<file path="src/rtl/calc_req_arbiter.sv">
`default_nettype none
// ============================================================================
// Module      : calc_req_arbiter
// Description : Four-port two-beat calc request collector. It issues onto a
//               shared downstream port and routes tagged responses back to
//               the requesting port. Fixed-priority arbitration replaces
//               round-robin when CALC_ARB_FIXED_PRIORITY_EN is defined.
// Revision    : 1.0 - initial release
// ============================================================================
module calc_req_arbiter (
  input  logic        c_clk,
  input  logic        reset,
  input  logic [3:0]  req1_cmd_in,
  input  logic [3:0]  req2_cmd_in,
  input  logic [3:0]  req3_cmd_in,
  input  logic [3:0]  req4_cmd_in,
  input  logic [31:0] req1_data_in,
  input  logic [31:0] req2_data_in,
  input  logic [31:0] req3_data_in,
  input  logic [31:0] req4_data_in,
  input  logic [1:0]  req1_tag_in,
  input  logic [1:0]  req2_tag_in,
  input  logic [1:0]  req3_tag_in,
  input  logic [1:0]  req4_tag_in,
  output logic        port1_busy,
  output logic        port2_busy,
  output logic        port3_busy,
  output logic        port4_busy,
  output logic [1:0]  out_resp1,
  output logic [1:0]  out_resp2,
  output logic [1:0]  out_resp3,
  output logic [1:0]  out_resp4,
  output logic [31:0] out_data1,
  output logic [31:0] out_data2,
  output logic [31:0] out_data3,
  output logic [31:0] out_data4,
  output logic [1:0]  out_tag1,
  output logic [1:0]  out_tag2,
  output logic [1:0]  out_tag3,
  output logic [1:0]  out_tag4,
  output logic [3:0]  dn_cmd,
  output logic [31:0] dn_data,
  output logic [1:0]  dn_tag,
  input  logic [1:0]  dn_resp,
  input  logic [31:0] dn_rdata,
  input  logic [1:0]  dn_rtag
);

  typedef enum logic [1:0] {SLOT_EMPTY, SLOT_OP2, SLOT_PEND, SLOT_OUT} slot_t;
  typedef enum logic [1:0] {ISS_IDLE, ISS_ISSUE1, ISS_ISSUE2} iss_t;

  logic [3:0]  w_req_cmd  [4];
  logic [31:0] w_req_data [4];
  logic [1:0]  w_req_tag  [4];

  slot_t       r_slot     [4];
  slot_t       w_slot_nxt [4];
  logic [3:0]  r_cmd      [4];
  logic [31:0] r_op1      [4];
  logic [31:0] r_op2      [4];
  logic [1:0]  r_tag      [4];
  logic [3:0]  r_busy;
  logic [1:0]  r_out_resp [4];
  logic [31:0] r_out_data [4];
  logic [1:0]  r_out_tag  [4];

  logic [3:0]  w_pend;
  logic [3:0]  w_hit;
  logic        w_gnt_vld;
  logic [1:0]  w_gnt_idx;
  logic        w_take;

  iss_t        r_iss;
  logic [1:0]  r_cur;
  logic [3:0]  r_dn_cmd;
  logic [31:0] r_dn_data;
  logic [1:0]  r_dn_tag;
`ifndef CALC_ARB_FIXED_PRIORITY_EN
  logic [1:0]  r_ptr;
`endif

  assign w_req_cmd[0]  = req1_cmd_in;
  assign w_req_cmd[1]  = req2_cmd_in;
  assign w_req_cmd[2]  = req3_cmd_in;
  assign w_req_cmd[3]  = req4_cmd_in;
  assign w_req_data[0] = req1_data_in;
  assign w_req_data[1] = req2_data_in;
  assign w_req_data[2] = req3_data_in;
  assign w_req_data[3] = req4_data_in;
  assign w_req_tag[0]  = req1_tag_in;
  assign w_req_tag[1]  = req2_tag_in;
  assign w_req_tag[2]  = req3_tag_in;
  assign w_req_tag[3]  = req4_tag_in;

  always_comb begin
    for (int n = 0; n < 4; n++) begin
      w_pend[n] = (r_slot[n] == SLOT_PEND);
      w_hit[n]  = (dn_resp != 2'd0) && (dn_rtag == 2'(n)) && (r_slot[n] == SLOT_OUT);
    end
  end

  always_comb begin
    w_gnt_vld = 1'b0;
    w_gnt_idx = 2'd0;
`ifdef CALC_ARB_FIXED_PRIORITY_EN
    for (int i = 3; i >= 0; i--) begin
      if (w_pend[i]) begin
        w_gnt_vld = 1'b1;
        w_gnt_idx = 2'(i);
      end
    end
`else
    // Search begins one past the last grant; offset 4 wraps back to the pointer itself.
    for (int k = 1; k <= 4; k++) begin
      if (!w_gnt_vld && w_pend[r_ptr + 2'(k)]) begin
        w_gnt_vld = 1'b1;
        w_gnt_idx = r_ptr + 2'(k);
      end
    end
`endif
  end

  assign w_take = w_gnt_vld && ((r_iss == ISS_IDLE) || (r_iss == ISS_ISSUE2));

  always_comb begin
    for (int n = 0; n < 4; n++) begin
      w_slot_nxt[n] = r_slot[n];
      case (r_slot[n])
        SLOT_EMPTY: if (w_req_cmd[n] != 4'd0) w_slot_nxt[n] = SLOT_OP2;
        SLOT_OP2:   w_slot_nxt[n] = SLOT_PEND;
        SLOT_PEND:  if (w_take && (w_gnt_idx == 2'(n))) w_slot_nxt[n] = SLOT_OUT;
        SLOT_OUT:   if (w_hit[n]) w_slot_nxt[n] = SLOT_EMPTY;
        default:    w_slot_nxt[n] = SLOT_EMPTY;
      endcase
    end
  end

  always_ff @(posedge c_clk) begin
    for (int n = 0; n < 4; n++) begin
      if (reset) begin
        r_slot[n]     <= SLOT_EMPTY;
        r_busy[n]     <= 1'b0;
        r_out_resp[n] <= 2'd0;
        r_out_data[n] <= 32'd0;
        r_out_tag[n]  <= 2'd0;
      end else begin
        r_slot[n]     <= w_slot_nxt[n];
        r_busy[n]     <= (w_slot_nxt[n] != SLOT_EMPTY);
        r_out_resp[n] <= w_hit[n] ? dn_resp  : 2'd0;
        r_out_data[n] <= w_hit[n] ? dn_rdata : 32'd0;
        r_out_tag[n]  <= w_hit[n] ? r_tag[n] : 2'd0;
      end
      // Payload registers are only meaningful while the slot state says so.
      if ((r_slot[n] == SLOT_EMPTY) && (w_req_cmd[n] != 4'd0)) begin
        r_cmd[n] <= w_req_cmd[n];
        r_op1[n] <= w_req_data[n];
        r_tag[n] <= w_req_tag[n];
      end
      if (r_slot[n] == SLOT_OP2) r_op2[n] <= w_req_data[n];
    end
  end

  always_ff @(posedge c_clk) begin
    if (reset) begin
      r_iss     <= ISS_IDLE;
      r_cur     <= 2'd0;
      r_dn_cmd  <= 4'd0;
      r_dn_data <= 32'd0;
      r_dn_tag  <= 2'd0;
`ifndef CALC_ARB_FIXED_PRIORITY_EN
      r_ptr     <= 2'd3;
`endif
    end else begin
      case (r_iss)
        ISS_ISSUE1: begin
          r_iss     <= ISS_ISSUE2;
          r_dn_cmd  <= 4'd0;
          r_dn_data <= r_op2[r_cur];
          r_dn_tag  <= r_cur;
        end
        default: begin
          if (w_take) begin
            r_iss     <= ISS_ISSUE1;
            r_cur     <= w_gnt_idx;
            r_dn_cmd  <= r_cmd[w_gnt_idx];
            r_dn_data <= r_op1[w_gnt_idx];
            r_dn_tag  <= w_gnt_idx;
`ifndef CALC_ARB_FIXED_PRIORITY_EN
            r_ptr     <= w_gnt_idx;
`endif
          end else begin
            r_iss     <= ISS_IDLE;
            r_dn_cmd  <= 4'd0;
            r_dn_data <= 32'd0;
            r_dn_tag  <= 2'd0;
          end
        end
      endcase
    end
  end

  assign port1_busy = r_busy[0];
  assign port2_busy = r_busy[1];
  assign port3_busy = r_busy[2];
  assign port4_busy = r_busy[3];
  assign out_resp1  = r_out_resp[0];
  assign out_resp2  = r_out_resp[1];
  assign out_resp3  = r_out_resp[2];
  assign out_resp4  = r_out_resp[3];
  assign out_data1  = r_out_data[0];
  assign out_data2  = r_out_data[1];
  assign out_data3  = r_out_data[2];
  assign out_data4  = r_out_data[3];
  assign out_tag1   = r_out_tag[0];
  assign out_tag2   = r_out_tag[1];
  assign out_tag3   = r_out_tag[2];
  assign out_tag4   = r_out_tag[3];
  assign dn_cmd     = r_dn_cmd;
  assign dn_data    = r_dn_data;
  assign dn_tag     = r_dn_tag;

endmodule
`default_nettype wire

</file>
<file path="config.mk">
export PLATFORM = ihp-sg13g2
export DESIGN_NAME = calc_req_arbiter
export DESIGN_NICKNAME = d
export VERILOG_FILES = /design/src/rtl/calc_req_arbiter.sv
export SDC_FILE = /design/constraint.sdc
export NUM_CORES = 1
export LEC_CHECK = 0
export ABC_AREA = 1
export BUFFER_PORTS_ARGS = -buffer_cell sg13g2_buf_2
export CORE_MARGIN = 20
export CORE_UTILIZATION = 56
export CTS_CLUSTER_SIZE = 8
export DETAILED_ROUTE_END_ITERATION = 12
export GPL_TIMING_DRIVEN = 1
export HOLD_SLACK_MARGIN = 0.05
export PLACE_DENSITY = 0.93
export SLEW_MARGIN = 0
export SYNTH_ARGS = -nofsm -noshare
export SYNTH_HDL_FRONTEND = slang
export SYNTH_SLANG_ARGS = --single-unit
export TNS_END_PERCENT = 10
</file>
<file path="constraint.sdc">
create_clock -name c_clk -period 1.65 [get_ports c_clk]
set_input_delay 0.0825 -clock c_clk [delete_from_list [all_inputs] [get_ports c_clk]]
set_output_delay 0.0825 -clock c_clk [all_outputs]
set_load 0.02 [all_outputs]
</file>
==> impl_metrics.tcl, run 1 <==
set metrics [dict create \
    die_area_um2 89300 \
    grt_pass1_wl_um 169000 \
    n_antenna_cell 0 \
    path_max_fanout 8 \
    register_area_um2 23600 \
    antenna_found_initial 0 \
    cts.htree.levels 4 \
    netSwitchingFraction 0.295 \
    drt_iter0_drc 2349 \
    violations "max-fanout violations, negative setup slack" \
    ant_nets 0 \
    yosysSeqAreaShare 0.629 \
    row_count 67 \
    p_clk_frac 0.230 \
    insertion_delay_ps 410 \
    dpl.hpwl_um 73200 \
    hold_path_depth 5 \
    fmax_ghz 0.507 \
    cpMostUsedCell "nand2_2" \
    die_x_um 299 \
    areaGrowthSynthToFinish_pct 41.4 \
    relSlewSlack 0.851 \
    syn-cell-area_um2 37500 \
    cap_viol_max_count 0 \
    worstMarginPinSlew_ps 374 \
    fill_cells 2008 \
    ir_worst_vdd_v 0.0434 \
    wl_metal3_um 46600 \
    pwr-share-seq 0.471 \
    min-delay-start "dn_rtag[0]" \
    layout_common_cells "482 x tiehi, 477 x dfrbpq_1, 420 x buf_2" \
    status "finished with violations" \
    grtUsageTotal 0.170 \
    cp-start-kind "flip-flop" \
    vias 22500 \
    setup_tns_ps -10980 \
    synth-seq-cells 482 \
    p_sw_w 0.0142 \
    synth.distinct_cells 26 \
    worst_setup_path_end_kind "flip-flop" \
    p_per_area_nw_per_um2 911 \
    grt_overflow 0 \
    core_um2 65400 \
    clock_path_buffers 3 \
    rr_endpoint "r_busy[2]$_SDFF_PP0_" \
    worst_hold_slack_ps 160 \
    drc 0 \
    reg2reg_depth 14 \
    routed_wl_um 131000 \
    p_leak_nw 1320 \
    numCtsBuffers 78 \
    cpPeakStageDelay_ps 250 \
    finalNonFillerCells 3495 \
    dp.cells 3197 \
    finalMaxSlewViolations 0 \
    wl_metal2_um 61100 \
    via_per_inst 6.44 \
    layout_commonest_cell "tiehi" \
    fin_crit_ps 1970 \
    first_global_vias 20100 \
    portBuffers 375 \
    hold_viol 0 \
    synth_warnings 1 \
    wl_per_cell_um 37.5 \
    initial_core_util 0.574 \
    cts_tree "built" \
    ios 376 \
    gp_congestion 0.599 \
    setup_viol 68 \
    arrival_ps 2240 \
    fin_ws_ps -322 \
    cts_sinks 482 \
    cts-root-buf "buf_8" \
    intPower_w 0.0341 \
    criticalPathCategory "reg2reg" \
    drv_fanout 1 \
    r2r_slack_ps -320 \
    grt_max_degree 17 \
    crit_chain "inv_2 > nand3_1 > nand3_1 > nand2_2 > buf_1 > nand2_2 > nand2_2 > nand2_2 > buf_8 > buf_8 > buf_16 > buf_16 > a22oi_1 > a21oi_2" \
    multi_input_comb_area_um2 11200 \
    min_to "r_slot[1][0]$_SDFF_PP0_" \
    die_height_um 299 \
    worstPathRequired_ps 1920 \
    clk_pin_slew_ps 30 \
    drtPass1Iterations 5 \
    hp-class "in2reg" \
    clock_skew_ps 10.7 \
    post-route-period-util 1.20 \
    metal4_length_um 22900 \
    drive_above_1_share 0.174 \
    nWellTaps 0 \
    netlist_instances 2241 \
    grt_setup_unrepaired "yes" \
    power_w 0.0483 \
    avgSynthCellArea_um2 16.7 \
    r2r-start "r_slot[1][2]$_SDFF_PP0_" \
    final_nets 3683 \
    p_comb_frac 0.299 \
    worst_path_max_delay_cell "dfrbpq_1" \
]
## worst max-delay path: cells and delay by family, from the launching register on
family                 cells  cell delay [ps]
AO/OA/AOI/OAI              2              350
buffers and inverters      6              550
flip-flops                 1              250
AND/OR/NAND/NOR            6              690
## worst max-delay path by stage
stage / from / end / slack, ps / cells past startpoint
6_report: r_slot[1][2]$_SDFF_PP0_ / r_busy[2]$_SDFF_PP0_ / -320 / 14
5_1_grt: r_ptr[0]$_SDFFE_PP1P_ / r_busy[2]$_SDFF_PP0_ / -330 / 16
4_1_cts: r_slot[1][2]$_SDFF_PP0_ / dn_data[12]$_SDFF_PP0_ / 5 / 17
2_1_floorplan: r_ptr[0]$_SDFFE_PP1P_ / dn_data[11]$_SDFF_PP0_ / 330 / 16
3_5_place_dp: r_ptr[0]$_SDFFE_PP1P_ / dn_data[24]$_SDFF_PP0_ / -130 / 16
3_3_place_gp: r_ptr[0]$_SDFFE_PP1P_ / dn_data[21]$_SDFF_PP0_ / 40 / 16
## per-stage QoR
stage / setup WS (ps) / utilization / cell area, µm²
after global placement: 37.8 / 0.696 / 45500
after CTS: 4.64 / 0.801 / 52400
final: -322 / 0.811 / 53000
after global routing: -329 / 0.811 / 53000
after floorplan: 333 / - / 41000
after detailed placement: -128 / 0.696 / 45500
## power groups by stage
stage	Sequential (W)	Combinational, W	Clock, W
2_1_floorplan	0.0221	0.00705	0
3_5_place_dp	0.0226	0.0111	0
4_1_cts	0.0226	0.0120	0.0108
6_report	0.0228	0.0144	0.0111
5_1_grt	0.0229	0.0154	0.0114
3_3_place_gp	0.0225	0.0105	0
## timing repair
| item | in CTS | in global routing |
|---|---|---|
| endpoints found under the setup margin | 38 | 75 |
| gates cloned | 0 | 0 |
| gates resized for setup | 13 | 79 |
| setup buffers | 4 | 24 |
| hold buffers | 188 | 0 |
| hold endpoints to repair | 428 | 0 |
| pin swaps | 6 | 44 |
## registers in the layout, indices dropped and copies added (netlist names), named ones only
signal,count
r_busy,4
r_out_data,128
r_slot,8
r_ptr,2
r_out_tag,8
r_cur,2
r_op2,128
r_tag,8
dn_data,32
r_cmd,16
dn_cmd,4
r_out_resp,8
r_iss,2
r_op1,128
dn_tag,2
## cells in the mapped netlist, drive strengths merged
master,n,area [µm²]
nand2,386,2830
or2,3,27.2
nor3,7,70.8
o21ai,305,2770
buf,136,1170
a21oi,72,653
inv,303,1660
a21o,13,165
a22oi,3,32.5
nor2,195,1430
nand4,4,43.5
nor2b,40,363
tiehi,1,7.26
xnor2,1,14.5
mux2,5,90.7
dfrbpq,482,23600
nand3,183,1660
nand2b,102,925
## per-layer routing
metal | part of all wire | track usage
Metal5 | 0.0038 | 0.0000767
Metal2 | 0.47 | 0.452
Metal4 | 0.17 | 0.0439
Metal3 | 0.36 | 0.214
## final cells by class
type                       instances  share of cell area
inverter                         303              0.0315
timing repair buffer             827               0.177
sequential                       482               0.445
tie                              482              0.0660
clock buffer                      82              0.0697
multi-input combinational       1319               0.211
## cells by family after synthesis
family / synth area share
AO/OA/AOI/OAI: 0.0964
XOR/XNOR: 0.000387
buffers and inverters: 0.0754
flip-flops: 0.629
multiplexers: 0.00242
other: 0.000193
AND/OR/NAND/NOR: 0.196
Note: power is estimated with default switching activity, not from simulation.
==> run 2, diff against run 1 <==
Settings changed: PLACE_DENSITY 0.93 to 0.92.
==> impl_metrics.tcl, run 2 (same netlist as run 1, synthesis figures left out) <==
set metrics [dict create \
    drc 0 \
    nWellTaps 0 \
    portBuffers 375 \
    finalNonFillerCells 3494 \
    p_per_area_nw_per_um2 894 \
    wl_metal2_um 60700 \
    dpl.hpwl_um 74600 \
    arrival_ps 2070 \
    metal4_length_um 17600 \
    cp-start-kind "input pin" \
    fin_crit_ps 1820 \
    fin_ws_ps -166 \
    p_leak_nw 1320 \
    placed_area_um2 45300 \
    grtUsageTotal 0.167 \
    numCtsBuffers 78 \
    row_count 67 \
    ir_worst_vdd_v 0.0187 \
    setup_viol 86 \
    worst_path_max_delay_cell "nand2_1" \
    dp.cells 3193 \
    fin_area_um2 52700 \
    grt_overflow 0 \
    drv_fanout 1 \
    grt_setup_unrepaired "yes" \
    cts-root-buf "buf_8" \
    drt_iter0_drc 2267 \
    die_area_um2 89300 \
    reg_top3 "r_op1: 128 flops, r_op2: 128 flops, r_out_data: 128 flops" \
    initial_core_util 0.574 \
    status "finished with violations" \
    crit_chain "dlygate4sd3_1 > buf_2 > nor2_1 > nor2_1 > nand2_1 > nor3_1 > nand2_1 > buf_1 > nor2_1" \
    routed_wl_um 124000 \
    first_global_vias 20100 \
    relSlewSlack 0.846 \
    layout_common_cells "482 x tiehi, 475 x dfrbpq_1, 423 x buf_2" \
    grt_pass1_wl_um 167000 \
    insertion_delay_ps 420 \
    power_w 0.0471 \
    die_height_um 299 \
    cts.htree.levels 4 \
    drtPass1Iterations 5 \
    ant_nets 0 \
    worstPathRequired_ps 1900 \
    final_nets 3682 \
    hp-class "in2reg" \
    cts_sinks 482 \
    layout_commonest_cell "tiehi" \
    clock_skew_ps 24.6 \
    cap_viol_max_count 0 \
    clk_pin_slew_ps 20 \
    n_antenna_cell 0 \
    clock_path_buffers 3 \
    criticalPathCategory "in2reg" \
    gp_congestion 0.598 \
    post-route-period-util 1.10 \
    cts_tree "built" \
    cpMostUsedCell "nor2_1" \
    wl_metal3_um 45100 \
    finalMaxSlewViolations 0 \
    vias 21800 \
    fmax_ghz 0.551 \
    die_x_um 299 \
    fill_cells 2076 \
    drive_above_1_share 0.169 \
    hold_viol 0 \
    via_per_inst 6.25 \
    ios 376 \
    path_max_fanout 8 \
    core_um2 65400 \
    worstMarginPinSlew_ps 387 \
    post-place-ws_ps -135 \
    antenna_found_initial 0 \
    areaGrowthSynthToFinish_pct 40.5 \
    grt_max_degree 17 \
    wl_per_cell_um 35.4 \
    worst_setup_path_end_kind "flip-flop" \
    cpPeakStageDelay_ps 400 \
    violations "max-fanout violations, negative setup slack" \
    finish.utilization 0.806 \
]
## run 2: worst max-delay path, delay by kind of cell
family | cells | cell delay (ps)
simple gates | 6 | 1270
buf+inv | 3 | 710
## run 2: layer usage
layer,vias up,track usage,share of wire
Metal1,9468,-,-
Metal5,-,0,0.0013
Metal4,38,0.0396,0.14
Metal3,1940,0.214,0.36
Metal2,10400,0.445,0.49
## run 2: area by class of cell
| class | count | area [µm²] | area share |
|---|---|---|---|
| Tie cell | 482 | 3500 | 0.0664 |
| Multi-Input combinational cell | 1319 | 11100 | 0.212 |
| Clock buffer | 82 | 3700 | 0.0702 |
| Timing Repair Buffer | 826 | 9050 | 0.172 |
| Inverter | 303 | 1670 | 0.0318 |
| Sequential cell | 482 | 23600 | 0.448 |
## run 2: worst paths after layout
kind,slack (ps),cells past startpoint,start,endpoint
setup reg to reg,-160,16,r_ptr[1]$_SDFFE_PP1P_,dn_data[6]$_SDFF_PP0_
hold / removal,250,4,req2_tag_in[1],r_tag[1][1]$_DFFE_PP_
hold reg to reg,290,2,r_op2[0][29]$_DFFE_PP_,r_op2[0][29]$_DFFE_PP_
setup / recovery,-170,9,dn_resp[0],r_out_data[2][29]$_SDFF_PP0_
## run 2: metrics by stage
stage          setup TNS [ps]  hold WS [ps]
2_1_floorplan               0           197
3_3_place_gp                0           258
3_5_place_dp             -942           266
4_1_cts                 -13.5          59.7
5_1_grt                 -8550           151
6_report                -5000           246
## run 2: where the power goes
| part | switching [W] | internal [W] |
|---|---|---|
| registers | 0.00167 | 0.0211 |
| logic | 0.00815 | 0.00524 |
| clock network | 0.00380 | 0.00718 |
| total | 0.0136 | 0.0335 |
## run 2: timing repair
action,4_1_cts,5_1_grt
gates resized for setup,18,67
setup endpoints to repair,40,50
gates cloned,0,0
endpoints found under the hold margin,436,1
pin swaps,7,34
setup buffers,3,27
hold buffers,188,1
